==> src/rtl/bsg_comm_link_bringup_seq.sv <==
// Comm-link bring-up sequencer: holds link reset, calibrates each enabled channel
// in turn with a timeout, then releases core reset, retries, or latches failure.
module bsg_comm_link_bringup_seq #(
  parameter int                    channels_p             = 4,
  parameter logic [channels_p-1:0] enabled_at_start_vec_p = {channels_p{1'b1}},
  parameter int                    reset_cycles_p         = 16,
  parameter int                    timeout_p              = 1024,
  parameter int                    min_channels_p         = 1,
  parameter int                    max_retries_p          = 3
) (
  input  logic                  clk_i,
  input  logic                  async_reset_i,
  output logic [channels_p-1:0] cal_req_o,
  input  logic [channels_p-1:0] cal_done_i,
  input  logic [channels_p-1:0] cal_pass_i,
  input  logic                  recal_i,
  output logic                  link_reset_o,
  output logic                  core_reset_o,
  output logic [channels_p-1:0] channel_active_o,
  output logic                  fail_o,
  output logic [2:0]            state_o
);

  localparam int idx_w   = (channels_p > 1) ? $clog2(channels_p) : 1;
  localparam int hold_w  = $clog2(reset_cycles_p + 1);
  localparam int timer_w = $clog2(timeout_p + 1);
  localparam int retry_w = (max_retries_p > 0) ? $clog2(max_retries_p + 1) : 1;
  localparam int pop_w   = $clog2(channels_p + 1);

  localparam logic [idx_w-1:0]      idx_last_c   = idx_w'(channels_p - 1);
  localparam logic [hold_w-1:0]     hold_last_c  = hold_w'(reset_cycles_p - 1);
  localparam logic [timer_w-1:0]    timer_last_c = timer_w'(timeout_p - 1);
  localparam logic [retry_w-1:0]    retry_max_c  = retry_w'(max_retries_p);
  localparam logic [pop_w-1:0]      min_pass_c   = pop_w'(min_channels_p);
  localparam logic [channels_p-1:0] req_one_c    = channels_p'(1);

  typedef enum logic [2:0] {
    S_RESET_HOLD = 3'd0,
    S_SELECT     = 3'd1,
    S_CAL_WAIT   = 3'd2,
    S_CHECK      = 3'd3,
    S_RUN        = 3'd4,
    S_FAIL       = 3'd5
  } state_e;

  state_e                  state_q,  state_d;
  logic [idx_w-1:0]        idx_q,    idx_d;
  logic [hold_w-1:0]       hold_q,   hold_d;
  logic [timer_w-1:0]      timer_q,  timer_d;
  logic [retry_w-1:0]      retry_q,  retry_d;
  logic [channels_p-1:0]   cal_req_q, cal_req_d;
  logic [channels_p-1:0]   active_q, active_d;
  logic                    link_reset_q, link_reset_d;
  logic                    core_reset_q, core_reset_d;
  logic                    fail_q,   fail_d;
  logic [pop_w-1:0]        pass_count;
  logic                    cal_finished;

  always_comb begin
    pass_count = '0;
    for (int i = 0; i < channels_p; i++) begin
      pass_count = pass_count + pop_w'(active_q[i]);
    end
  end

  // Only the selected channel's done matters; done takes priority over timeout.
  assign cal_finished = cal_done_i[idx_q] || (timer_q == timer_last_c);

  always_comb begin
    // NOTE: every next-state variable gets its hold value first so no path infers a latch.
    state_d      = state_q;
    idx_d        = idx_q;
    hold_d       = hold_q;
    timer_d      = timer_q;
    retry_d      = retry_q;
    cal_req_d    = cal_req_q;
    active_d     = active_q;
    link_reset_d = link_reset_q;
    core_reset_d = core_reset_q;
    fail_d       = fail_q;

    case (state_q)
      S_RESET_HOLD: begin
        link_reset_d = 1'b1;
        core_reset_d = 1'b1;
        if (hold_q == hold_last_c) begin
          state_d      = S_SELECT;
          hold_d       = '0;
          idx_d        = '0;
          active_d     = '0;
          link_reset_d = 1'b0;
        end else begin
          hold_d = hold_q + hold_w'(1);
        end
      end

      S_SELECT: begin
        if (enabled_at_start_vec_p[idx_q]) begin
          state_d   = S_CAL_WAIT;
          timer_d   = '0;
          cal_req_d = req_one_c << idx_q;
        end else if (idx_q == idx_last_c) begin
          state_d = S_CHECK;
        end else begin
          idx_d = idx_q + idx_w'(1);
        end
      end

      S_CAL_WAIT: begin
        if (cal_finished) begin
          active_d[idx_q] = cal_done_i[idx_q] & cal_pass_i[idx_q];
          cal_req_d       = '0;
          if (idx_q == idx_last_c) begin
            state_d = S_CHECK;
          end else begin
            state_d = S_SELECT;
            idx_d   = idx_q + idx_w'(1);
          end
        end else begin
          timer_d = timer_q + timer_w'(1);
        end
      end

      S_CHECK: begin
        if (pass_count >= min_pass_c) begin
          state_d      = S_RUN;
          core_reset_d = 1'b0;
        end else if (retry_q < retry_max_c) begin
          state_d      = S_RESET_HOLD;
          retry_d      = retry_q + retry_w'(1);
          hold_d       = '0;
          link_reset_d = 1'b1;
        end else begin
          state_d      = S_FAIL;
          fail_d       = 1'b1;
          link_reset_d = 1'b1;
        end
      end

      S_RUN: begin
        if (recal_i) begin
          state_d      = S_RESET_HOLD;
          hold_d       = '0;
          retry_d      = '0;
          active_d     = '0;
          link_reset_d = 1'b1;
          core_reset_d = 1'b1;
        end
      end

      S_FAIL: begin
        if (recal_i) begin
          state_d = S_RESET_HOLD;
          hold_d  = '0;
          retry_d = '0;
          fail_d  = 1'b0;
        end
      end

      default: begin
        state_d      = S_RESET_HOLD;
        hold_d       = '0;
        cal_req_d    = '0;
        link_reset_d = 1'b1;
        core_reset_d = 1'b1;
      end
    endcase
  end

  // NOTE: sequential state uses non-blocking assignments so all registers update together.
  always_ff @(posedge clk_i or posedge async_reset_i) begin
    if (async_reset_i) begin
      state_q      <= S_RESET_HOLD;
      idx_q        <= '0;
      hold_q       <= '0;
      timer_q      <= '0;
      retry_q      <= '0;
      cal_req_q    <= '0;
      active_q     <= '0;
      link_reset_q <= 1'b1;
      core_reset_q <= 1'b1;
      fail_q       <= 1'b0;
    end else begin
      state_q      <= state_d;
      idx_q        <= idx_d;
      hold_q       <= hold_d;
      timer_q      <= timer_d;
      retry_q      <= retry_d;
      cal_req_q    <= cal_req_d;
      active_q     <= active_d;
      link_reset_q <= link_reset_d;
      core_reset_q <= core_reset_d;
      fail_q       <= fail_d;
    end
  end

  assign cal_req_o        = cal_req_q;
  assign link_reset_o     = link_reset_q;
  assign core_reset_o     = core_reset_q;
  assign channel_active_o = active_q;
  assign fail_o           = fail_q;
  assign state_o          = state_q;

endmodule

==> config.mk <==
export PLATFORM = asap7
export DESIGN_NAME = bsg_comm_link_bringup_seq
export DESIGN_NICKNAME = d
export VERILOG_FILES = /design/src/rtl/bsg_comm_link_bringup_seq.sv
export SDC_FILE = /design/constraint.sdc
export NUM_CORES = 1
export LEC_CHECK = 0
export ABC_CLOCK_PERIOD_IN_PS = 670
export BUFFER_PORTS_ARGS = -buffer_cell BUFx3_ASAP7_75t_R
export CAP_MARGIN = 10
export CORE_MARGIN = 1.5
export CORE_UTILIZATION = 30
export CORNER = WC
export CTS_BUF_LIST = BUFx4_ASAP7_75t_R
export DETAILED_ROUTE_END_ITERATION = 16
export PLACE_DENSITY = 0.47
export SYNTH_ARGS = -nofsm -noshare
export SYNTH_HDL_FRONTEND = slang
export SYNTH_SLANG_ARGS = --single-unit
==> constraint.sdc <==
# times in ps, capacitances in fF
create_clock -name clk_i -period 670 [get_ports clk_i]
set_clock_uncertainty 10 [all_clocks]
set_input_delay 67 -clock clk_i [delete_from_list [all_inputs] [get_ports clk_i]]
set_output_delay 67 -clock clk_i [all_outputs]
set_load 0.5 [all_outputs]
==> impl_summary.txt, run 1 <==
----------------------------------------------------
[Outcome]
  Outcome ... completed

[Floorplanning]
  Initial Utilization ... 0.312
  IO Count ... 25
  Row cnt ... 37
  Core box area ... 103 um2
  Overall die width ... 13.4 um
  Die Footprint ... 178 um2
  Chip Height ... 13.4 um

[Global route]
  Number of global-route vias before repair ... 2086
  All-layer global routing usage ... 0.0450
  Overflow after GRT ... 0
  Pin count of the biggest net entering global routing ... 35
  First-pass GRT wire length ... 1.04 mm

[Drt]
  Antenna violation net count after detailed routing ... 0
  Initial DRC count ... 67
  Ratio of routed vias to standard cells ... 6.32
  Via count of the routed design ... 2258
  Total Routed Length ... 648 um
  Wire per inst ... 1.82 um
  DRC errors left ... 0
  Number of detailed-route iterations in the first pass ... 2

[CTS]
  Cts repair resizes ... 0
  Count of buffers added by post-CTS timing repair for setup ... 0
  Clock Latency Late Sink ... 79 ps
  Root buffer cell ... BUFx4_ASAP7_75t_R
  Number of buffers created by CTS ... 5
  Clock tree from TritonCTS ... built
  Post-cts hold buffer count ... 0
  CTS HTree Levels ... 2
  Clock sink count ... 34
  Buffer depth of the longest clock path ... 2
  Clock transition at path regs ... 34 ps

[Synthesis]
  Register bit count reported by yosys ... 34
  Post-synthesis compound-gate area fraction ... 0.282
  Post-synthesis cell type count ... 32
  Simple-gate share of the synthesized area ... 0.218
  Share of Yosys cell area claimed by the top area cell type ... 0.401
  Adder-Cell Fraction of Synth Area ... 0
  Area share of xor/xnor cells in the synthesized design ... 0
  Synthesized cell area ... 32.1 um2
  Combinational family with the most area after synthesis ... compound AO/OA/AOI/OAI gates
  Largest area contributor in the netlist ... DFFASRHQNx1_ASAP7_75t_R
  Count of yosys warnings during synthesis ... 1
  Sequential share of the synthesized area ... 0.401
  Synthesized instance count ... 234
  Ranking of synthesized cells by area ... DFFASRHQNx1_ASAP7_75t_R (40%), AO21x1_ASAP7_75t_R (5.2%), INVx1_ASAP7_75t_R (4.8%)
  Post-synthesis area per instance ... 0.137 um2

[Setup path]
  Data arrival at the endpoint of the critical path ... 580 ps
  Slack of the worst reg-to-reg path ... 135 ps
  Worst flop-to-flop path startpoint ... idx_q[1]
  Crit start category ... flip-flop
  Worst EP required ... 716 ps
  Capture point of the worst reg-to-reg path ... timer_q[9]
  Setup crit end kind ... flip-flop
  Critical-path maximum fanout ... 17
  Count of cells along the worst register-to-register path ... 5
  Worst setup path class ... flip-flop to flip-flop

[Min path]
  Destination of the worst hold path ... channel_active_o[0]
  Class of the most critical hold timing path ... input port to flip-flop
  Hold path depth ... 3
  Worst hold path startpoint ... cal_pass_i[0]

[Timing]
  Highest Clock Rate ... 1870 MHz
  Tightest Pin Transition ... 238 ps
  Setup repair after global routing missed its margin ... no
  Relative max-transition margin ... 0.256
  Part of the cycle the worst path needs ... 0.798
  Setup-violating endpoint count in the final report ... 0
  Hold Violations, Final ... 0
  Slew Viols, Final ... 0
  Worst Hold Margin ... 30.2 ps
  Post-layout min period ... 535 ps
  Sum of negative setup slack ... 0 ps

[Layout]
  Number of nets in the layout ... 294
  Share of layout cells above drive strength 1 ... 0.286
  Most frequent cells in the layout ... INVx1_ASAP7_75t_R (34), DFFASRHQNx1_ASAP7_75t_R (34), TIEHIx1_ASAP7_75t_R (34)
  Fill cells ... 551
  Antenna diode instance count ... 0
  Area growth syn-to-layout ... 15.4%

[Placed design]
  DP HPWL ... 485 um
  Gpl congestion ... 0.512
  Total of buffers placed on input and output ports ... 24

[Pwr]
  Power density over cell area ... 6720 nW/um2
  Cell leakage power ... 351 nW
  Maximum vdd ir drop ... 2.29 mV

[Flow run]
  Count of max-cap constraint violations ... 0

----------------------------------------------------
stage by stage:
step	area (um2)	setup WS (ps)	total power, W	cells	utilization
2_1_floorplan	33.6	161	0.000200	267	-
3_3_place_gp	36.5	130	0.000226	350	0.354
3_5_place_dp	36.5	134	0.000225	350	0.354
4_1_cts	37.1	133	0.000252	357	0.360
5_1_grt	37.1	111	0.000263	357	0.360
6_report	37.1	135	0.000250	357	0.360
report_power, final:
group | switching, W | leakage (nW) | internal [W]
Sequential | 0.0000173 | 72.3 | 0.0000576
Combinational | 0.0000792 | 269 | 0.0000682
Clock | 0.0000157 | 9.67 | 0.0000112
synthesized netlist by cell type, drive strengths merged:
library cell  count
AND5              7
AO31              4
AO21             19
OR5               2
AND3              8
AOI211            4
OAI21             5
OA31              2
OAI22             6
OA211            10
AND2              8
AO221             3
BUF              18
NOR2             10
OA21             10
NOR3              1
OR4               5
OR2               9
AND4              3
OR3              11
INV              35
TIEHI             1
AO211             2
AO32              1
NAND2            11
DFFASRHQN        34
AOI21             2
AOI22             2
OA22              1
critical path: stages (launching register included):
cell and delay, ps:
DFFASRHQNx1_ASAP7_75t_R 143, INVx1_ASAP7_75t_R 59, AO21x1_ASAP7_75t_R 61, OAI22x1_ASAP7_75t_R 111
AND5x1_ASAP7_75t_R 88, OA21x2_ASAP7_75t_R 33
flip-flops by register name, indices dropped and copies added (netlist names):
name	flops
timer_q	11
hold_q	5
cal_req_o	4
channel_active_o	4
state_o	3
idx_q	2
retry_q	2
core_reset_o	1
fail_o	1
link_reset_o	1
cell type report:
cell class / instances / area [um2] / area share
clock buffers: 5 / 0.510 / 0.0138
clock inverters: 2 / 0.117 / 0.00314
inverters: 35 / 1.55 / 0.0417
multi-input cells: 146 / 16.1 / 0.433
flip-flops and latches: 34 / 12.9 / 0.347
well taps: 74 / 2.16 / 0.0582
tie cells: 34 / 1.49 / 0.0401
repair buffers: 27 / 2.32 / 0.0625
worst max path at each step:
stage          startpoint    endpoint  slack, ps  cells past startpoint
4_1_cts          idx_q[1]  timer_q[9]        133                      5
5_1_grt          idx_q[1]  timer_q[9]        111                      5
3_5_place_dp     idx_q[1]  timer_q[9]        134                      5
3_3_place_gp     idx_q[1]  timer_q[9]        130                      5
6_report         idx_q[1]  timer_q[9]        135                      5
2_1_floorplan  timer_q[0]    idx_q[0]        161                      7
layer usage:
metal	track usage	routed length (um)	vias up	part of all wire
M5	0.0137	22	0	0.034
M1	-	-	883	-
M4	0.0113	27	23	0.042
M7	0	0	-	0
M6	0	0	0	0
M2	0.108	283	1276	0.44
M3	0.0862	314	76	0.48
cell families (layout without fill, tap and decap cells):
kind of cell	Yosys count	after routing
AO/OA/AOI/OAI	71	71
buffers and inverters	53	69
flip-flops	34	34
other	1	34
AND/OR/NAND/NOR	75	75
(Power assumes the default switching activity.)
==> run 2, diff against run 1 <==
- ABC_CLOCK_PERIOD_IN_PS: 670 -> 500
- clock period: 670 -> 500 ps (I/O delays scaled with it)
==> impl_summary.txt, run 2 (synthesis gave the netlist of run 1 again) <==
----------------------------------------------------
[Outcome]
  Outcome ... completed

[Floorplanning]
  Die Footprint ... 178 um2
  Initial Utilization ... 0.312
  Chip Height ... 13.4 um
  IO Count ... 25
  Overall die width ... 13.4 um
  Row cnt ... 37
  Core box area ... 103 um2

[CTS]
  Clock tree from TritonCTS ... built
  CTS HTree Levels ... 2
  Count of buffers added by post-CTS timing repair for setup ... 0
  Number of buffers created by CTS ... 5
  Clock transition at path regs ... 35 ps
  Root buffer cell ... BUFx4_ASAP7_75t_R
  Cts repair resizes ... 0
  Clock sink count ... 34
  Buffer depth of the longest clock path ... 2
  Clock Latency Late Sink ... 81 ps

[Setup path]
  Worst setup path class ... flip-flop to flip-flop
  Worst EP required ... 543 ps
  Slack of the worst reg-to-reg path ... 18 ps
  Capture point of the worst reg-to-reg path ... timer_q[4]
  Data arrival at the endpoint of the critical path ... 525 ps
  CP Launch Point ... timer_q[2]
  Critical Path Sink ... timer_q[4]
  Library cell contributing the largest single delay on the critical path ... DFFASRHQNx1_ASAP7_75t_R
  Critical-path maximum fanout ... 15
  Critical path's largest stage delay ... 113 ps
  Setup crit end kind ... flip-flop
  Crit path cell chain ... OR4x1, OR5x1, OR2x2, NAND2x1, OA211x2
  Crit start category ... flip-flop
  Count of cells along the worst register-to-register path ... 5
  Worst flop-to-flop path startpoint ... timer_q[2]

[Drt]
  DRC errors left ... 0
  Total Routed Length ... 672 um
  Number of detailed-route iterations in the first pass ... 2
  Ratio of routed vias to standard cells ... 6.29
  Initial DRC count ... 34
  Antenna violation net count after detailed routing ... 0
  Via count of the routed design ... 2327
  Wire per inst ... 1.82 um

[Layout]
  Antenna diode instance count ... 0
  Sequential cell area ... 12.9 um2
  Largest registers ranked by flip-flop count ... timer_q (11), hold_q (5)
  Fill cells ... 561
  Area growth syn-to-layout ... 18.4%
  Flip-flop count of the largest register after layout ... 11
  Total area of multi-input combinational cells ... 16.1 um2
  Number of nets in the layout ... 306
  Final design utilization ... 0.369
  Most frequent cells in the layout ... INVx1_ASAP7_75t_R (34), DFFASRHQNx1_ASAP7_75t_R (34), TIEHIx1_ASAP7_75t_R (34)
  Register name with the most flops ... timer_q
  Share of layout cells above drive strength 1 ... 0.318

[Timing]
  Worst Setup Slack, final ... 18.3 ps
  Relative max-transition margin ... 0.586
  Setup repair after global routing missed its margin ... no
  Setup-violating endpoint count in the final report ... 0
  Post-layout min period ... 482 ps
  Hold Violations, Final ... 0
  Part of the cycle the worst path needs ... 0.963
  Tightest Pin Transition ... 132 ps
  Slew Viols, Final ... 0
  Highest Clock Rate ... 2080 MHz
  Worst Hold Margin ... 4.99 ps

[Placed design]
  Place WS ... 24.8 ps
  DP HPWL ... 505 um
  Gpl congestion ... 0.510
  Total of buffers placed on input and output ports ... 24

[Global route]
  Overflow after GRT ... 0
  Number of global-route vias before repair ... 2193
  All-layer global routing usage ... 0.0479
  Pin count of the biggest net entering global routing ... 20
  First-pass GRT wire length ... 1.10 mm

[Pwr]
  Cell leakage power ... 365 nW
  Gate power share ... 0.615
  Clock power share ... 0.110
  Internal power component ... 0.000190 W
  Proportion of power drawn by flip-flops and latches ... 0.275
  Maximum vdd ir drop ... 2.87 mV
  Sw Pwr ... 0.000154 W
  Power density over cell area ... 9040 nW/um2
  Switching Fraction ... 0.447

[Min path]
  Class of the most critical hold timing path ... input port to asynchronous set/reset pin

[Flow run]
  Count of max-cap constraint violations ... 0

----------------------------------------------------
## run 2: how the worst min path moves through the flow
| stage | slack [ps] | cells after the start | to |
|---|---|---|---|
| 3_3_place_gp | 73 | 1 | cal_req_o[3] |
| 6_report | 5 | 3 | hold_q[0] |
| 3_5_place_dp | 74 | 1 | cal_req_o[3] |
| 5_1_grt | 5 | 3 | state_o[1] |
| 4_1_cts | 5 | 3 | hold_q[0] |
| 2_1_floorplan | 70 | 1 | cal_req_o[0] |
## run 2: cell type report
| cell class | count | share of cell area |
|---|---|---|
| clock buffers | 5 | 0.0134 |
| clock inverters | 3 | 0.00460 |
| inverters | 35 | 0.0406 |
| multi-input cells | 146 | 0.423 |
| flip-flops and latches | 34 | 0.339 |
| well taps | 74 | 0.0567 |
| tie cells | 34 | 0.0391 |
| repair buffers | 39 | 0.0843 |
## run 2: power by group through the flow
stage               registers, W  logic (W)  clock network (W)
finish                 0.0000947   0.000212          0.0000377
global route           0.0000962   0.000226          0.0000414
CTS                    0.0000949   0.000214          0.0000392
detailed placement     0.0000964   0.000213                  0
global placement       0.0000964   0.000213                  0
floorplan              0.0000926   0.000175                  0
## run 2: metrics by stage
stage	area, um2	setup TNS (ps)	std cells	total power, W
after floorplan	33.6	-7.62	267	0.000268
after global placement	37.3	0	361	0.000310
after detailed placement	37.3	0	361	0.000310
final	38.1	0	370	0.000344
after CTS	38.1	0	370	0.000348
after global routing	38.1	0	370	0.000364
## run 2: what timing repair did
item                       in CTS  in global routing
hold buffers                    1                  0
hold endpoints to repair       15                  0
setup endpoints to repair       0                  0
## run 2: worst max-delay path: cells and delay by family, from the launching register on
kind,cells,cell delay (ps)
flip-flops,1,113
AO/OA/AOI/OAI,1,47
AND/OR/NAND/NOR,4,282
## run 2: routing by layer
metal	vias up	GRT usage	wire [um]
M5	0	0.0160	24
M3	82	0.0913	317
M1	908	-	-
M4	26	0.0126	33
M6	0	0	0
M7	-	0	0
M2	1311	0.114	297
==> run 3, diff against run 2 <==
- ABC_CLOCK_PERIOD_IN_PS: 500 -> 530
- clock period: 500 -> 530 ps (I/O delays scaled with it)
==> impl_summary.txt, run 3 (synthesis gave the netlist of run 1 again) <==
----------------------------------------------------
[Outcome]
  Outcome ... completed

[Placed design]
  DP HPWL ... 506 um
  Place WS ... 57.2 ps
  Gpl congestion ... 0.506
  Total of buffers placed on input and output ports ... 24

[Floorplanning]
  Row cnt ... 37
  Core box area ... 103 um2
  Overall die width ... 13.4 um
  Chip Height ... 13.4 um
  IO Count ... 25
  Initial Utilization ... 0.312
  Die Footprint ... 178 um2

[Drt]
  DRC errors left ... 0
  Total Routed Length ... 668 um
  Initial DRC count ... 31
  Via count of the routed design ... 2274
  M4 wire length ... 27 um
  Wire per inst ... 1.82 um
  Routed wl M3 ... 324 um
  Ratio of routed vias to standard cells ... 6.20
  Detailed-routing wirelength on M2 ... 292 um
  DR top layer ... M5
  Number of detailed-route iterations in the first pass ... 2
  Antenna violation net count after detailed routing ... 0

[CTS]
  Post-cts hold buffer count ... 0
  Buffer depth of the longest clock path ... 2
  Clock sink count ... 34
  Clock Latency Late Sink ... 79 ps
  Root buffer cell ... BUFx4_ASAP7_75t_R
  Cts repair resizes ... 0
  Number of buffers created by CTS ... 5
  Clock transition at path regs ... 31 ps
  Count of buffers added by post-CTS timing repair for setup ... 0
  CTS HTree Levels ... 2
  Clock tree from TritonCTS ... built

[Setup path]
  Crit start category ... flip-flop
  Critical path's largest stage delay ... 112 ps
  Critical-path maximum fanout ... 15
  Buffering stage count on the worst path with inverters included ... 0
  CP Launch Point ... timer_q[2]
  Worst setup path class ... flip-flop to flip-flop
  Setup crit end kind ... flip-flop
  Worst EP required ... 572 ps
  Crit path cell chain ... OR4x1, OR5x1, OR2x2, NAND2x1, OA211x2
  Crit-path leading delay family ... simple AND/OR/NAND/NOR gates
  Library cell contributing the largest single delay on the critical path ... DFFASRHQNx1_ASAP7_75t_R
  Worst flop-to-flop path startpoint ... timer_q[2]
  Data arrival at the endpoint of the critical path ... 520 ps

[Layout]
  Number of nets in the layout ... 305
  Register name with the most flops ... timer_q
  Largest registers ranked by flip-flop count ... timer_q (11), hold_q (5)
  Antenna diode instance count ... 0
  Share of layout cells above drive strength 1 ... 0.311
  Flip-flop count of the largest register after layout ... 11
  Most frequent cells in the layout ... INVx1_ASAP7_75t_R (34), DFFASRHQNx1_ASAP7_75t_R (34), TIEHIx1_ASAP7_75t_R (34)
  Area growth syn-to-layout ... 17.7%

[Timing]
  Post-layout min period ... 477 ps
  Relative max-transition margin ... 0.243
  Slew Viols, Final ... 0
  Part of the cycle the worst path needs ... 0.900
  Tightest Pin Transition ... 242 ps
  Hold Violations, Final ... 0
  Sum of negative setup slack ... 0 ps
  Worst Setup Slack, final ... 52.8 ps
  Setup-violating endpoint count in the final report ... 0
  Setup repair after global routing missed its margin ... no
  Highest Clock Rate ... 2100 MHz

[Flow run]
  Count of max-cap constraint violations ... 0

[Global route]
  All-layer global routing usage ... 0.0471
  Pin count of the biggest net entering global routing ... 35
  Number of global-route vias before repair ... 2128
  Overflow after GRT ... 0
  First-pass GRT wire length ... 1.09 mm

[Pwr]
  Maximum vdd ir drop ... 2.61 mV
  Power density over cell area ... 8490 nW/um2
  Cell leakage power ... 364 nW

[Min path]
  Class of the most critical hold timing path ... input port to flip-flop
  Worst hold path startpoint ... cal_pass_i[0]

----------------------------------------------------
## run 3: changes by cell type in the layout (fill, tap and decap cells not counted)
| cell | delta |
|---|---|
| INVx2_ASAP7_75t_R | -2 |
| BUFx3_ASAP7_75t_R | -1 |
## run 3: tightest hold or removal path, cell delays in order
cell and delay (ps):
BUFx3_ASAP7_75t_R 22, AND5x1_ASAP7_75t_R 32, AO21x1_ASAP7_75t_R 26
## run 3: power breakdown
part / internal [W] / switching (W)
clock network: 0.0000137 / 0.0000194
registers: 0.0000729 / 0.0000195
logic: 0.0000916 / 0.000104
## run 3: layout make-up
class                           instances  area [um2]
Tap cell                               74        2.16
Timing Repair Buffer                   38        3.12
Clock inverter                          1      0.0583
Tie cell                               34        1.49
Fill cell                             540        65.2
Sequential cell                        34        12.9
Multi-Input combinational cell        146        16.1
Clock buffer                            5       0.510
Inverter                               35        1.55
## run 3: routing by layer
layer | up-vias | GRT usage
M1 | 904 | -
M2 | 1271 | 0.109
M3 | 75 | 0.0909
M4 | 24 | 0.0138
M5 | 0 | 0.0155
M6 | 0 | 0
M7 | - | 0
## run 3: through the flow
step	total power, W	hold slack, ps	instances	area, um2	utilization
floorplan	0.000252	70.1	267	33.6	-
global placement	0.000292	73.6	361	37.3	0.362
detailed placement	0.000292	73.2	361	37.3	0.362
CTS	0.000327	14.6	367	37.8	0.367
global route	0.000341	13.6	367	37.8	0.367
finish	0.000321	18.1	367	37.8	0.367
## run 3: path summary, 6_finish.rpt
| check | depth (start not counted) | slack (ps) | endpoint |
|---|---|---|---|
| setup / recovery | 5 | 53 | timer_q[6] |
| hold / removal | 3 | 18 | channel_active_o[0] |
| setup reg to reg | 5 | 53 | timer_q[6] |
| hold reg to reg | 1 | 73 | cal_req_o[3] |
| max in group asynchronous | 2 | 386 | link_reset_o |
| min in group asynchronous | 2 | 20 | fail_o |
